### config.mk
export PLATFORM = ihp-sg13g2
export DESIGN_NAME = serial_nibble_comparator
export DESIGN_NICKNAME = d
export VERILOG_FILES = /design/src/rtl/serial_nibble_comparator_pkg.sv /design/src/rtl/four_bit_comparator.sv /design/src/rtl/serial_nibble_comparator.sv
export SDC_FILE = /design/constraint.sdc
export NUM_CORES = 1
export LEC_CHECK = 0
export CORE_AREA = 18 18 103 97
export CTS_CLUSTER_DIAMETER = 40
export DETAILED_ROUTE_END_ITERATION = 7
export DIE_AREA = 0 0 121 115
export DONT_BUFFER_PORTS = 1
export PLACE_DENSITY = 0.77
export SETUP_SLACK_MARGIN = 0.02
export SLEW_MARGIN = 20
export SYNTH_ARGS = -nofsm -noshare
export SYNTH_HDL_FRONTEND = slang
export SYNTH_SLANG_ARGS = --single-unit
### constraint.sdc
create_clock -name clk -period 3.99 [get_ports clk]
set_input_delay 0.1995 -clock clk [delete_from_list [all_inputs] [get_ports clk]]
set_output_delay 0.1995 -clock clk [all_outputs]
set_load 0.02 [all_outputs]
### src/rtl/serial_nibble_comparator_pkg.sv
// Shared definitions for the serial nibble comparator: nibble width,
// FSM state encoding and one-hot result bit positions.
package serial_nibble_comparator_pkg;

  localparam int NIBBLE_W = 4;

  typedef enum logic [1:0] {
    IDLE    = 2'b00,
    COMPARE = 2'b01,
    DONE    = 2'b10
  } state_t;

  localparam int RES_EQ = 0;
  localparam int RES_GT = 1;
  localparam int RES_LT = 2;

  // A single-nibble word still needs a 1-bit index register.
  function automatic int idx_width(input int nibbles);
    return (nibbles > 1) ? $clog2(nibbles) : 1;
  endfunction

endpackage

### src/rtl/four_bit_comparator.sv
// Combinational unsigned magnitude comparator for one nibble pair.
module four_bit_comparator (
  input  logic [3:0] a,
  input  logic [3:0] b,
  output logic       eq,
  output logic       gt,
  output logic       lt
);

  assign eq = (a == b);
  assign gt = (a > b);
  assign lt = (a < b);

endmodule

### src/rtl/serial_nibble_comparator.sv
// Sequential MSB-first magnitude comparator: one nibble per clock, stopping
// at the first unequal nibble, with a start/busy/done handshake.
module serial_nibble_comparator
  import serial_nibble_comparator_pkg::*;
#(
  parameter int NIBBLES = 4
) (
  input  logic                    clk,
  input  logic                    rst,
  input  logic                    start,
  input  logic [NIBBLES*4-1:0]    a_word,
  input  logic [NIBBLES*4-1:0]    b_word,
  output logic                    busy,
  output logic                    done,
  output logic                    eq,
  output logic                    gt,
  output logic                    lt
);

  localparam int W     = NIBBLES * NIBBLE_W;
  localparam int IDX_W = idx_width(NIBBLES);

  state_t             state;
  logic [IDX_W-1:0]   idx;
  logic [W-1:0]       a_reg;
  logic [W-1:0]       b_reg;
  logic [2:0]         result;
  logic [NIBBLE_W-1:0] nib_a;
  logic [NIBBLE_W-1:0] nib_b;
  logic               nib_eq;
  logic               nib_gt;
  logic               nib_lt;

  assign nib_a = a_reg[idx*NIBBLE_W +: NIBBLE_W];
  assign nib_b = b_reg[idx*NIBBLE_W +: NIBBLE_W];

  four_bit_comparator u_nibble_cmp (
    .a  (nib_a),
    .b  (nib_b),
    .eq (nib_eq),
    .gt (nib_gt),
    .lt (nib_lt)
  );

  // Result register is cleared on accept, so only the exit edge sets one bit.
  always_ff @(posedge clk or posedge rst) begin
    if (rst) begin
      state  <= IDLE;
      idx    <= '0;
      a_reg  <= '0;
      b_reg  <= '0;
      result <= '0;
      busy   <= 1'b0;
      done   <= 1'b0;
    end else begin
      done <= 1'b0;
      case (state)
        IDLE, DONE: begin
          if (start) begin
            a_reg  <= a_word;
            b_reg  <= b_word;
            idx    <= IDX_W'(NIBBLES - 1);
            result <= '0;
            busy   <= 1'b1;
            state  <= COMPARE;
          end else begin
            state <= IDLE;
          end
        end
        COMPARE: begin
          if (nib_gt || nib_lt) begin
            result[RES_GT] <= nib_gt;
            result[RES_LT] <= nib_lt;
            busy           <= 1'b0;
            done           <= 1'b1;
            state          <= DONE;
          end else if (idx == '0) begin
            result[RES_EQ] <= nib_eq;
            busy           <= 1'b0;
            done           <= 1'b1;
            state          <= DONE;
          end else begin
            idx <= idx - IDX_W'(1);
          end
        end
        default: begin
          busy  <= 1'b0;
          state <= IDLE;
        end
      endcase
    end
  end

  assign eq = result[RES_EQ];
  assign gt = result[RES_GT];
  assign lt = result[RES_LT];

endmodule
Yosys cells after proc, flatten, opt, wreduce, memory -nomap -nowiden. Index checks and enable logic that the tools add are counted.

Flip-flop bits (word level): 41. Input port bits: 35. Output and inout port bits: 5. Logic and storage cells: 52.

Add/sub/neg operators: 1. Order comparisons: 2. Equality and inequality tests: 9. Shifts and indexed selects: 2. Multiplexer cells: 20. Reductions and logical operators: 10.

Operators with widths (number): $shiftx 16x5->4 (2); $mux 2 (6); $ne 2x2->1 const B (5); $mux 1 (9); $pmux 2 s2 (2); $reduce_and 4->1 (2); $pmux 3 s2 (1); $eq 4x4->1 (1); $gt 4x4->1 (1); $logic_not 2->1 (2); $lt 4x4->1 (1); $reduce_and 2->1 (2); $mux 3 (1); $ne 3x3->1 const B (1); $reduce_and 3->1 (1); $eq 2x1->1 const B (1); $eq 2x2->1 const B (1); $pmux 1 s2 (1); $reduce_bool 2->1 (1); $reduce_or 2->1 (1); $sub 2x1->2 const B (1); $logic_or 1x1->1 (1).

Longest topological paths before layout. Gate-level depths: netlist of run 1.

Depth in word-level cells: 5. Mapped depth: 7.

Modules after synthesis. Synthesis of run 1 repeated with hierarchy kept, for this count alone.

Cell total of the unflattened synthesis: 146. Area, all modules: 3592.5 um^2.

Modules (own cells, without submodules): serial_nibble_comparator (instances 1, cells an instance 125, area each 3383.9 um^2, seq. area each 2008.5 um^2); four_bit_comparator (instances 1, cells an instance 21, area each 208.7 um^2, seq. area each 0.0 um^2).

Worst setup path after synthesis of run 1. Ideal clock, no wire load.

Kind: register to register. Start: register idx[0]. End: register result[1]. Data arrival time: 1206 ps. Required time: 3873 ps. Setup slack: 2667 ps. Cell stages (with the launch flop): 8. Clock period less this slack: 1323 ps. Path through: dfrbpq_1 > buf_16 > mux4_1 > xnor2_1 > nand4_1 > nor2b_1 > o21ai_1 > a21o_1.

Longest elaborated chain between the ends: 5. Elaborated cells between the ends (all ways): 9. Classes of those cells: order compare: 2; eq/ne: 1; shift: 2; mux: 2; reduce/logical: 2.

Ends and longest elaborated chain: start: declaration (line serial_nibble_comparator.sv:24) `logic [IDX_W-1:0] idx;`; start signal: assignment (line serial_nibble_comparator.sv:62) `idx <= IDX_W'(NIBBLES - 1);`; start signal: assignment (line serial_nibble_comparator.sv:83) `idx <= idx - IDX_W'(1);`; $shiftx 16x5->4, on equally long branches (line serial_nibble_comparator.sv:34, serial_nibble_comparator.sv:35); $gt 4x4->1 / $lt 4x4->1 (equally long branches) (line four_bit_comparator.sv:11, four_bit_comparator.sv:12); $logic_or 1x1->1 (line serial_nibble_comparator.sv:71) `if (nib_gt || nib_lt) begin`; $ne 2x2->1 (no line); $reduce_and 3->1 (no line); end signal: indexed assignment (line serial_nibble_comparator.sv:72) `result[RES_GT] <= nib_gt;`; end signal: indexed assignment (line serial_nibble_comparator.sv:73) `result[RES_LT] <= nib_lt;`; end signal: indexed assignment (line serial_nibble_comparator.sv:78) `result[RES_EQ] <= nib_eq;`; end: declaration (line serial_nibble_comparator.sv:27) `logic [2:0] result;`.

Parallel ways exist; a longest one is shown, timed or not. The select of a mux whose other input is x is not followed. A chain may end at the register's enable or synchronous reset.

Final worst setup path of run 1.
Start: register idx[0]. End: register result[2].

The elaborated chain is that of the path after synthesis.

==> impl_metrics.tcl, run 1 <==
set metrics [dict create \
    status "completed" \
    ys_seq_area_frac 0.586 \
    path_class "flop to flop" \
    antenna_cells 0 \
    yosys.area.top_type "dfrbpq_1" \
    worstSkewPairLatency_ps 230 \
    crit_path_max_fanout 7 \
    wl_per_cell_um 33.0 \
    drt-initial-drc-count 48 \
    dpl.hpwl_um 4100 \
    grt_pass1_wl_um 7980 \
    fillers 320 \
    cts_sinks 41 \
    postRouteAntennaNets 0 \
    postSynthNetCount 169 \
    synth.ff_latch_count 41 \
    synth_comb_area_leader "multiplexers" \
    startpoint "idx[0]" \
    numPortBuffers 0 \
    drv_fanout 0 \
    crit_end "result[2]" \
    p_per_area_mw_per_mm2 312 \
    root_buffer "buf_4" \
    max_freq_mhz 567 \
    clk_path_buf_depth 2 \
    ios 40 \
    syn_area_mm2 0.00343 \
    p_clk_frac 0.161 \
    synthMostInstantiatedCell "dfrbpq_1" \
    vdd_drop_max_uv 1380 \
    ys_warn_count 1 \
    yosys-top-cells-count "dfrbpq_1, mux2_1, mux4_1" \
    num_vias 1028 \
    rsz0062_at_grt "no" \
    cp.arrival_ps 1870 \
    overflow 0 \
    ctsResizeCount 0 \
    setup_violations 0 \
    clock_skew_ps 3.46 \
    drc 0 \
    antenna_found_initial 0 \
    wirelength_um 5150 \
    layout-drive-gt1-share 0.0705 \
    row_count 20 \
    grt_max_degree 9 \
    postCtsSetupBuffers 0 \
    synthMuxAreaShare 0.258 \
    synth_cell_types 20 \
    cp.required_ps 4100 \
    vias_per_cell 6.59 \
    p_seq_frac 0.658 \
    start_util 0.537 \
    slew_viol_final 0 \
    area_growth_pct 4.61 \
    fin_setup_tns_ps 0 \
    ctsHoldBuffers 0 \
    synth_xor_area_frac 0.0169 \
    die_area_mm2 0.0139 \
    switching_share 0.202 \
    core_mm2 0.00639 \
    cap_viol_max_count 0 \
    intPower_uw 894 \
    fin_hold_ws_ps 96.4 \
    grt_pass1_vias 1148 \
    firstDrtPassIters 4 \
    start_kind "flop" \
    hp-class "input pin to flop" \
    tightest_slew_ps 349 \
    synth-main-ff-cell "dfrbpq_1" \
    cts_tree "done" \
    tap_cells 0 \
    synth.avg_cell_area_um2 25.6 \
    reg2reg_depth 7 \
    p_comb_frac 0.181 \
    fin_nets 186 \
    min_period_ps 1760 \
    synth_area_leaders "dfrbpq_1, mux2_1, mux4_1" \
    place_congestion 0.508 \
    max_slew_margin 0.861 \
    clkTransAtPathRegs_ps 40 \
    syn_inst 134 \
    grt_usage 0.0559 \
    numCtsBuffers 9 \
    power.leakage_nw 198 \
    min_period_over_period 0.442 \
    die_y_um 115 \
    synth_simple_gate_area_frac 0.0683 \
    die_w_um 121 \
    htreeDepth 3 \
    reg2reg_slack_ps 2230 \
    reg2reg_from "idx[0]" \
    synth_compound_area_frac 0.0339 \
    synth_top_area_frac 0.586 \
    report.final.hold_viol_count 0 \
    reg2reg_to "result[2]" \
    power.switching_uw 226 \
    end_kind "flop" \
]
==> metrics by stage <==
step,setup slack (ps),instances,power [mW],utilization,cell area (µm²)
floorplan,2670,134,0.910,-,3430
global route,2070,156,1.17,0.561,3590
CTS,2230,156,1.13,0.561,3590
detailed placement,2240,140,0.947,0.535,3420
finish,2230,156,1.12,0.561,3590
global placement,2370,140,0.936,0.535,3420
==> metal layers <==
metal / vias up / track usage / wire, µm
Metal3: 13 / 0.0855 / 2210
Metal2: 455 / 0.146 / 2880
Metal5: - / 0 / 0
Metal4: 0 / 0 / 52
Metal1: 560 / - / -
==> how the worst min path moves through the flow <==
stage                     startpoint         to  slack (ps)  cells past startpoint
after detailed placement   b_reg[15]  b_reg[15]         310                      1
after global placement     b_reg[15]  b_reg[15]         310                      1
after CTS                  a_word[5]   a_reg[5]          90                      1
after global routing       a_word[5]   a_reg[5]          70                      1
after floorplan            a_reg[11]  a_reg[11]         300                      1
final                      a_word[5]   a_reg[5]         100                      1
==> final cells by class <==
type	count	area, µm²	area share
Clock buffer	9	131	0.0364
Clock inverter	7	38.1	0.0106
Inverter	5	27.2	0.00759
Multi-Input combinational cell	82	1290	0.361
Sequential cell	41	2010	0.560
Timing Repair Buffer	12	87.1	0.0243
==> worst max-delay path, cell delays in order, from the launching register on <==
cell and delay (ps):
dfrbpq_1 300, buf_1 250, mux4_1 320, xnor2_1 100, nand4_1 340, nor2b_1 160
o21ai_1 110, o21ai_1 70
==> cell families (layout without fill, tap and decap cells) <==
family / Yosys count / in the layout
DFF: 41 / 41
and+or+nand+nor: 26 / 26
xor gates and xnor gates: 4 / 4
AOI/OAI and AO/OA: 12 / 12
muxes: 40 / 40
buffers and inverters: 11 / 33
==> layout by cell type (no fill, tap or decap), types with 3 or more instances in the layout <==
cell type,count
buf_1,12
buf_4,9
dfrbpq_1,41
inv_1,12
mux2_1,32
mux4_1,8
nand2_1,3
nand2b_1,6
nor2_1,5
nor2b_1,5
o21ai_1,7
xnor2_1,4
==> power groups by stage <==
stage | sequential [mW] | combinational [mW] | clock [mW]
4_1_cts | 0.739 | 0.203 | 0.185
6_report | 0.737 | 0.203 | 0.180
3_5_place_dp | 0.744 | 0.203 | 0
5_1_grt | 0.746 | 0.222 | 0.202
2_1_floorplan | 0.724 | 0.186 | 0
3_3_place_gp | 0.743 | 0.193 | 0
Power figures use the tool's default switching activity.
==> inputs of run 2 (changes only) <==
Settings changed: PLACE_DENSITY 0.77 to 0.79.
Clock period 3.99 ns to 1.6 ns, I/O delays scaled along.
==> impl_metrics.tcl, run 2 (synthesized netlist as in run 1, its figures left out) <==
set metrics [dict create \
    status "completed" \
    fin_setup_tns_ps 0 \
    cp.arrival_ps 1550 \
    fin_nets 224 \
    grt_usage 0.0600 \
    hp-class "input pin to flop" \
    final_cell_mix "dfrbpq_1, dlygate4sd3_1, mux2_1" \
    min_period_over_period 0.903 \
    cts_sinks 41 \
    wl_per_cell_um 28.8 \
    layout-drive-gt1-share 0.0825 \
    wl_metal3_um 2320 \
    place_congestion 0.534 \
    cap_viol_max_count 0 \
    postRouteAntennaNets 0 \
    numPortBuffers 0 \
    end_kind "flop" \
    route.metal4.wl_um 177 \
    fin_hold_ws_ps 15.7 \
    die_y_um 115 \
    vdd_drop_max_uv 10000 \
    row_count 20 \
    clock_skew_ps 3.71 \
    slew_viol_final 0 \
    max_freq_mhz 692 \
    max_slew_margin 0.877 \
    clk_path_buf_depth 2 \
    drt-initial-drc-count 54 \
    root_buffer "buf_4" \
    clkTransAtPathRegs_ps 40 \
    ctsResizeCount 0 \
    grt_pass1_vias 1313 \
    p_per_area_mw_per_mm2 684 \
    ios 40 \
    die_area_mm2 0.0139 \
    core_mm2 0.00639 \
    start_util 0.537 \
    path_class "flop to flop" \
    placed_cell_area_mm2 0.00345 \
    grt_max_degree 9 \
    num_vias 1187 \
    vias_per_cell 6.12 \
    numCtsBuffers 9 \
    firstDrtPassIters 4 \
    area_growth_pct 22.1 \
    power.leakage_nw 175 \
    tap_cells 0 \
    grt_pass1_wl_um 8790 \
    antenna_found_initial 0 \
    die_w_um 121 \
    rsz0062_at_grt "no" \
    tightest_slew_ps 307 \
    min_period_ps 1440 \
    crit_path_max_fanout 8 \
    start_kind "flop" \
    dpl.hpwl_um 4010 \
    report.final.hold_viol_count 0 \
    drv_fanout 0 \
    wl_metal2_um 3080 \
    mostFrequentLayoutCell "dfrbpq_1" \
    top_layer "Metal4" \
    htreeDepth 3 \
    cts_tree "done" \
    antenna_cells 0 \
    cp.required_ps 1710 \
    fin_area_mm2 0.00418 \
    wirelength_um 5580 \
    worstSkewPairLatency_ps 220 \
    drc 0 \
    overflow 0 \
    setup_violations 0 \
]
-- run 2: cell count changes in the layout (fill, tap and decap cells not counted), sizes merged --
cell	delta
buf	+4
dlygate4sd3	+34
-- run 2: repair_timing --
| action | CTS | global route |
|---|---|---|
| setup endpoints to repair | 0 | 7 |
| setup buffers | 0 | 1 |
| hold buffers | 33 | 1 |
| endpoints found under the hold margin | 33 | 1 |
-- run 2: path summary, 6_finish.rpt --
path	startpoint	end	slack (ps)	cells after the start
setup / recovery	idx[0]	result[1]	160	9
hold / removal	start	state[0]	20	2
setup reg to reg	idx[0]	result[1]	160	9
hold reg to reg	b_reg[12]	b_reg[12]	320	1
max in group asynchronous	rst	a_reg[15]	990	3
min in group asynchronous	rst	idx[1]	110	1
-- run 2: final cells by class --
cell class	count	area (µm²)
Inverter	5	27.2
Fill cell	268	2200
Sequential cell	41	2010
Clock inverter	7	38.1
Clock buffer	9	131
Multi-Input combinational cell	82	1290
Timing Repair Buffer	50	686
-- run 2: metal layers --
layer	global-route usage	vias to the layer above
Metal4	0.00456	0
Metal5	0	-
Metal3	0.0926	24
Metal1	-	635
Metal2	0.151	528
-- run 2: power breakdown --
group | internal, mW | switching [mW] | total [mW]
Sequential | 1.70 | 0.125 | 1.83
Combinational | 0.363 | 0.224 | 0.587
Clock | 0.219 | 0.226 | 0.445
-- run 2: critical path, stage by stage (launching register included) --
cell      delay (ps)
dfrbpq_1         180
buf_2            180
buf_1            170
mux4_1           200
xnor2_1          100
nand4_1          130
buf_4            120
nor2b_1           80
o21ai_1           90
a21o_1            80
-- run 2: metrics by stage --
step | total power, mW | cells | utilization | setup slack, ps
finish | 2.86 | 194 | 0.655 | 156
global route | 2.99 | 194 | 0.655 | 42.8
CTS | 2.86 | 192 | 0.650 | 58.1
detailed placement | 2.36 | 143 | 0.539 | 84.5
global placement | 2.34 | 143 | 0.539 | 132
floorplan | 2.27 | 134 | - | 277
==> inputs of run 3 (changes only) <==
Settings changed: REMOVE_ABC_BUFFERS set to 1.
==> impl_metrics.tcl, run 3 (synthesized netlist as in run 1, its figures left out) <==
set metrics [dict create \
    num_vias 1148 \
    place_congestion 0.511 \
    ctsResizeCount 0 \
    wirelength_um 5440 \
    layout-drive-gt1-share 0.104 \
    multi_input_area_mm2 0.00129 \
    fillers 266 \
    antenna_cells 0 \
    mostFrequentLayoutCell "dfrbpq_1" \
    clock_skew_ps 3.08 \
    die_w_um 121 \
    path_class "flop to flop" \
    wl_per_cell_um 28.3 \
    postRouteAntennaNets 0 \
    end_kind "flop" \
    vdd_drop_max_uv 3530 \
    tightest_slew_ps 454 \
    drt-initial-drc-count 56 \
    cp_cell_sequence "buf_4 > mux4_1 > xnor2_1 > nand4_1 > buf_4 > nor2b_1 > o21ai_1 > a21o_1" \
    route.metal4.wl_um 86 \
    max_freq_mhz 684 \
    fin_cells 192 \
    worst-path-buf-inv 2 \
    rsz0062_at_grt "no" \
    antenna_found_initial 0 \
    place_inst 141 \
    hp-class "input pin to async pin" \
    start_kind "flop" \
    max_slew_margin 0.819 \
    crit_path_max_fanout 8 \
    tap_cells 0 \
    cp.arrival_ps 1570 \
    final_cell_mix "dfrbpq_1, dlygate4sd3_1, mux2_1" \
    seqCellArea_mm2 0.00201 \
    dpl.hpwl_um 4000 \
    drv_fanout 0 \
    vias_per_cell 5.98 \
    drc 0 \
    row_count 20 \
    cts_sinks 41 \
    htreeDepth 3 \
    firstDrtPassIters 4 \
    clkTransAtPathRegs_ps 50 \
    slowest_stage "mux4_1" \
    root_buffer "buf_4" \
    die_area_mm2 0.0139 \
    slew_viol_final 0 \
    clk_path_buf_depth 2 \
    wl_metal3_um 2270 \
    fin_setup_tns_ps 0 \
    numPortBuffers 0 \
    core_mm2 0.00639 \
    numCtsBuffers 9 \
    critPathMostFrequentCell "buf_4" \
    wl_metal2_um 3080 \
    grt_pass1_wl_um 8340 \
    grt_usage 0.0575 \
    overflow 0 \
    die_y_um 115 \
    ios 40 \
    critPathTopFamily "buffers and inverters" \
    grt_max_degree 9 \
    p_per_area_mw_per_mm2 685 \
    fin_nets 222 \
    grt_pass1_vias 1259 \
    worstSkewPairLatency_ps 220 \
    min_period_over_period 0.914 \
    slowest_delay_ps 290 \
    setup_violations 0 \
    report.final.hold_viol_count 0 \
    cap_viol_max_count 0 \
    cts_tree "done" \
    power.leakage_nw 176 \
    cp.required_ps 1710 \
    min_period_ps 1460 \
    start_util 0.537 \
    area_growth_pct 22.5 \
    status "completed" \
]
run 3: metrics by stage:
stage	utilization	cell area [µm²]	setup slack [ps]	hold slack [ps]	total power, mW
final	0.657	4200	137	158	2.88
after global routing	0.657	4200	72.8	160	2.99
after CTS	0.655	4180	51.0	144	2.88
after detailed placement	0.542	3460	77.5	210	2.37
after global placement	0.542	3460	119	210	2.35
after floorplan	-	3330	-62.2	209	2.26
run 3: report_power, final:
group / total (mW) / switching, mW / internal, mW
clock network: 0.452 / 0.233 / 0.219
logic: 0.592 / 0.221 / 0.371
registers: 1.83 / 0.129 / 1.70
total: 2.88 / 0.582 / 2.29
run 3: area by class of cell:
class / instances / area share
Multi-Input combinational cell: 82 / 0.308
Clock inverter: 7 / 0.00908
Clock buffer: 9 / 0.0311
Sequential cell: 41 / 0.478
Timing Repair Buffer: 48 / 0.167
Inverter: 5 / 0.00648
run 3: final timing paths:
check	start	endpoint	slack [ps]	cells past startpoint
max	idx[0]	result[1]	140	8
min	rst	a_reg[2]	160	1
max reg2reg	idx[0]	result[1]	140	8
min reg2reg	a_reg[0]	a_reg[0]	320	1
max in group asynchronous	rst	a_reg[3]	990	3
min in group clk	start	a_reg[11]	220	2
run 3: per-layer routing:
metal   up-vias  track usage  share of wire
Metal5        -            0              0
Metal3       18       0.0857           0.42
Metal1      630            -              -
Metal4        0            0          0.016
Metal2      500        0.153           0.57
run 3: what timing repair did:
item / in CTS / in global routing
hold buffers: 34 / 0
endpoints found under the hold margin: 34 / 0
endpoints found under the setup margin: 0 / 5
setup buffers: 0 / 1
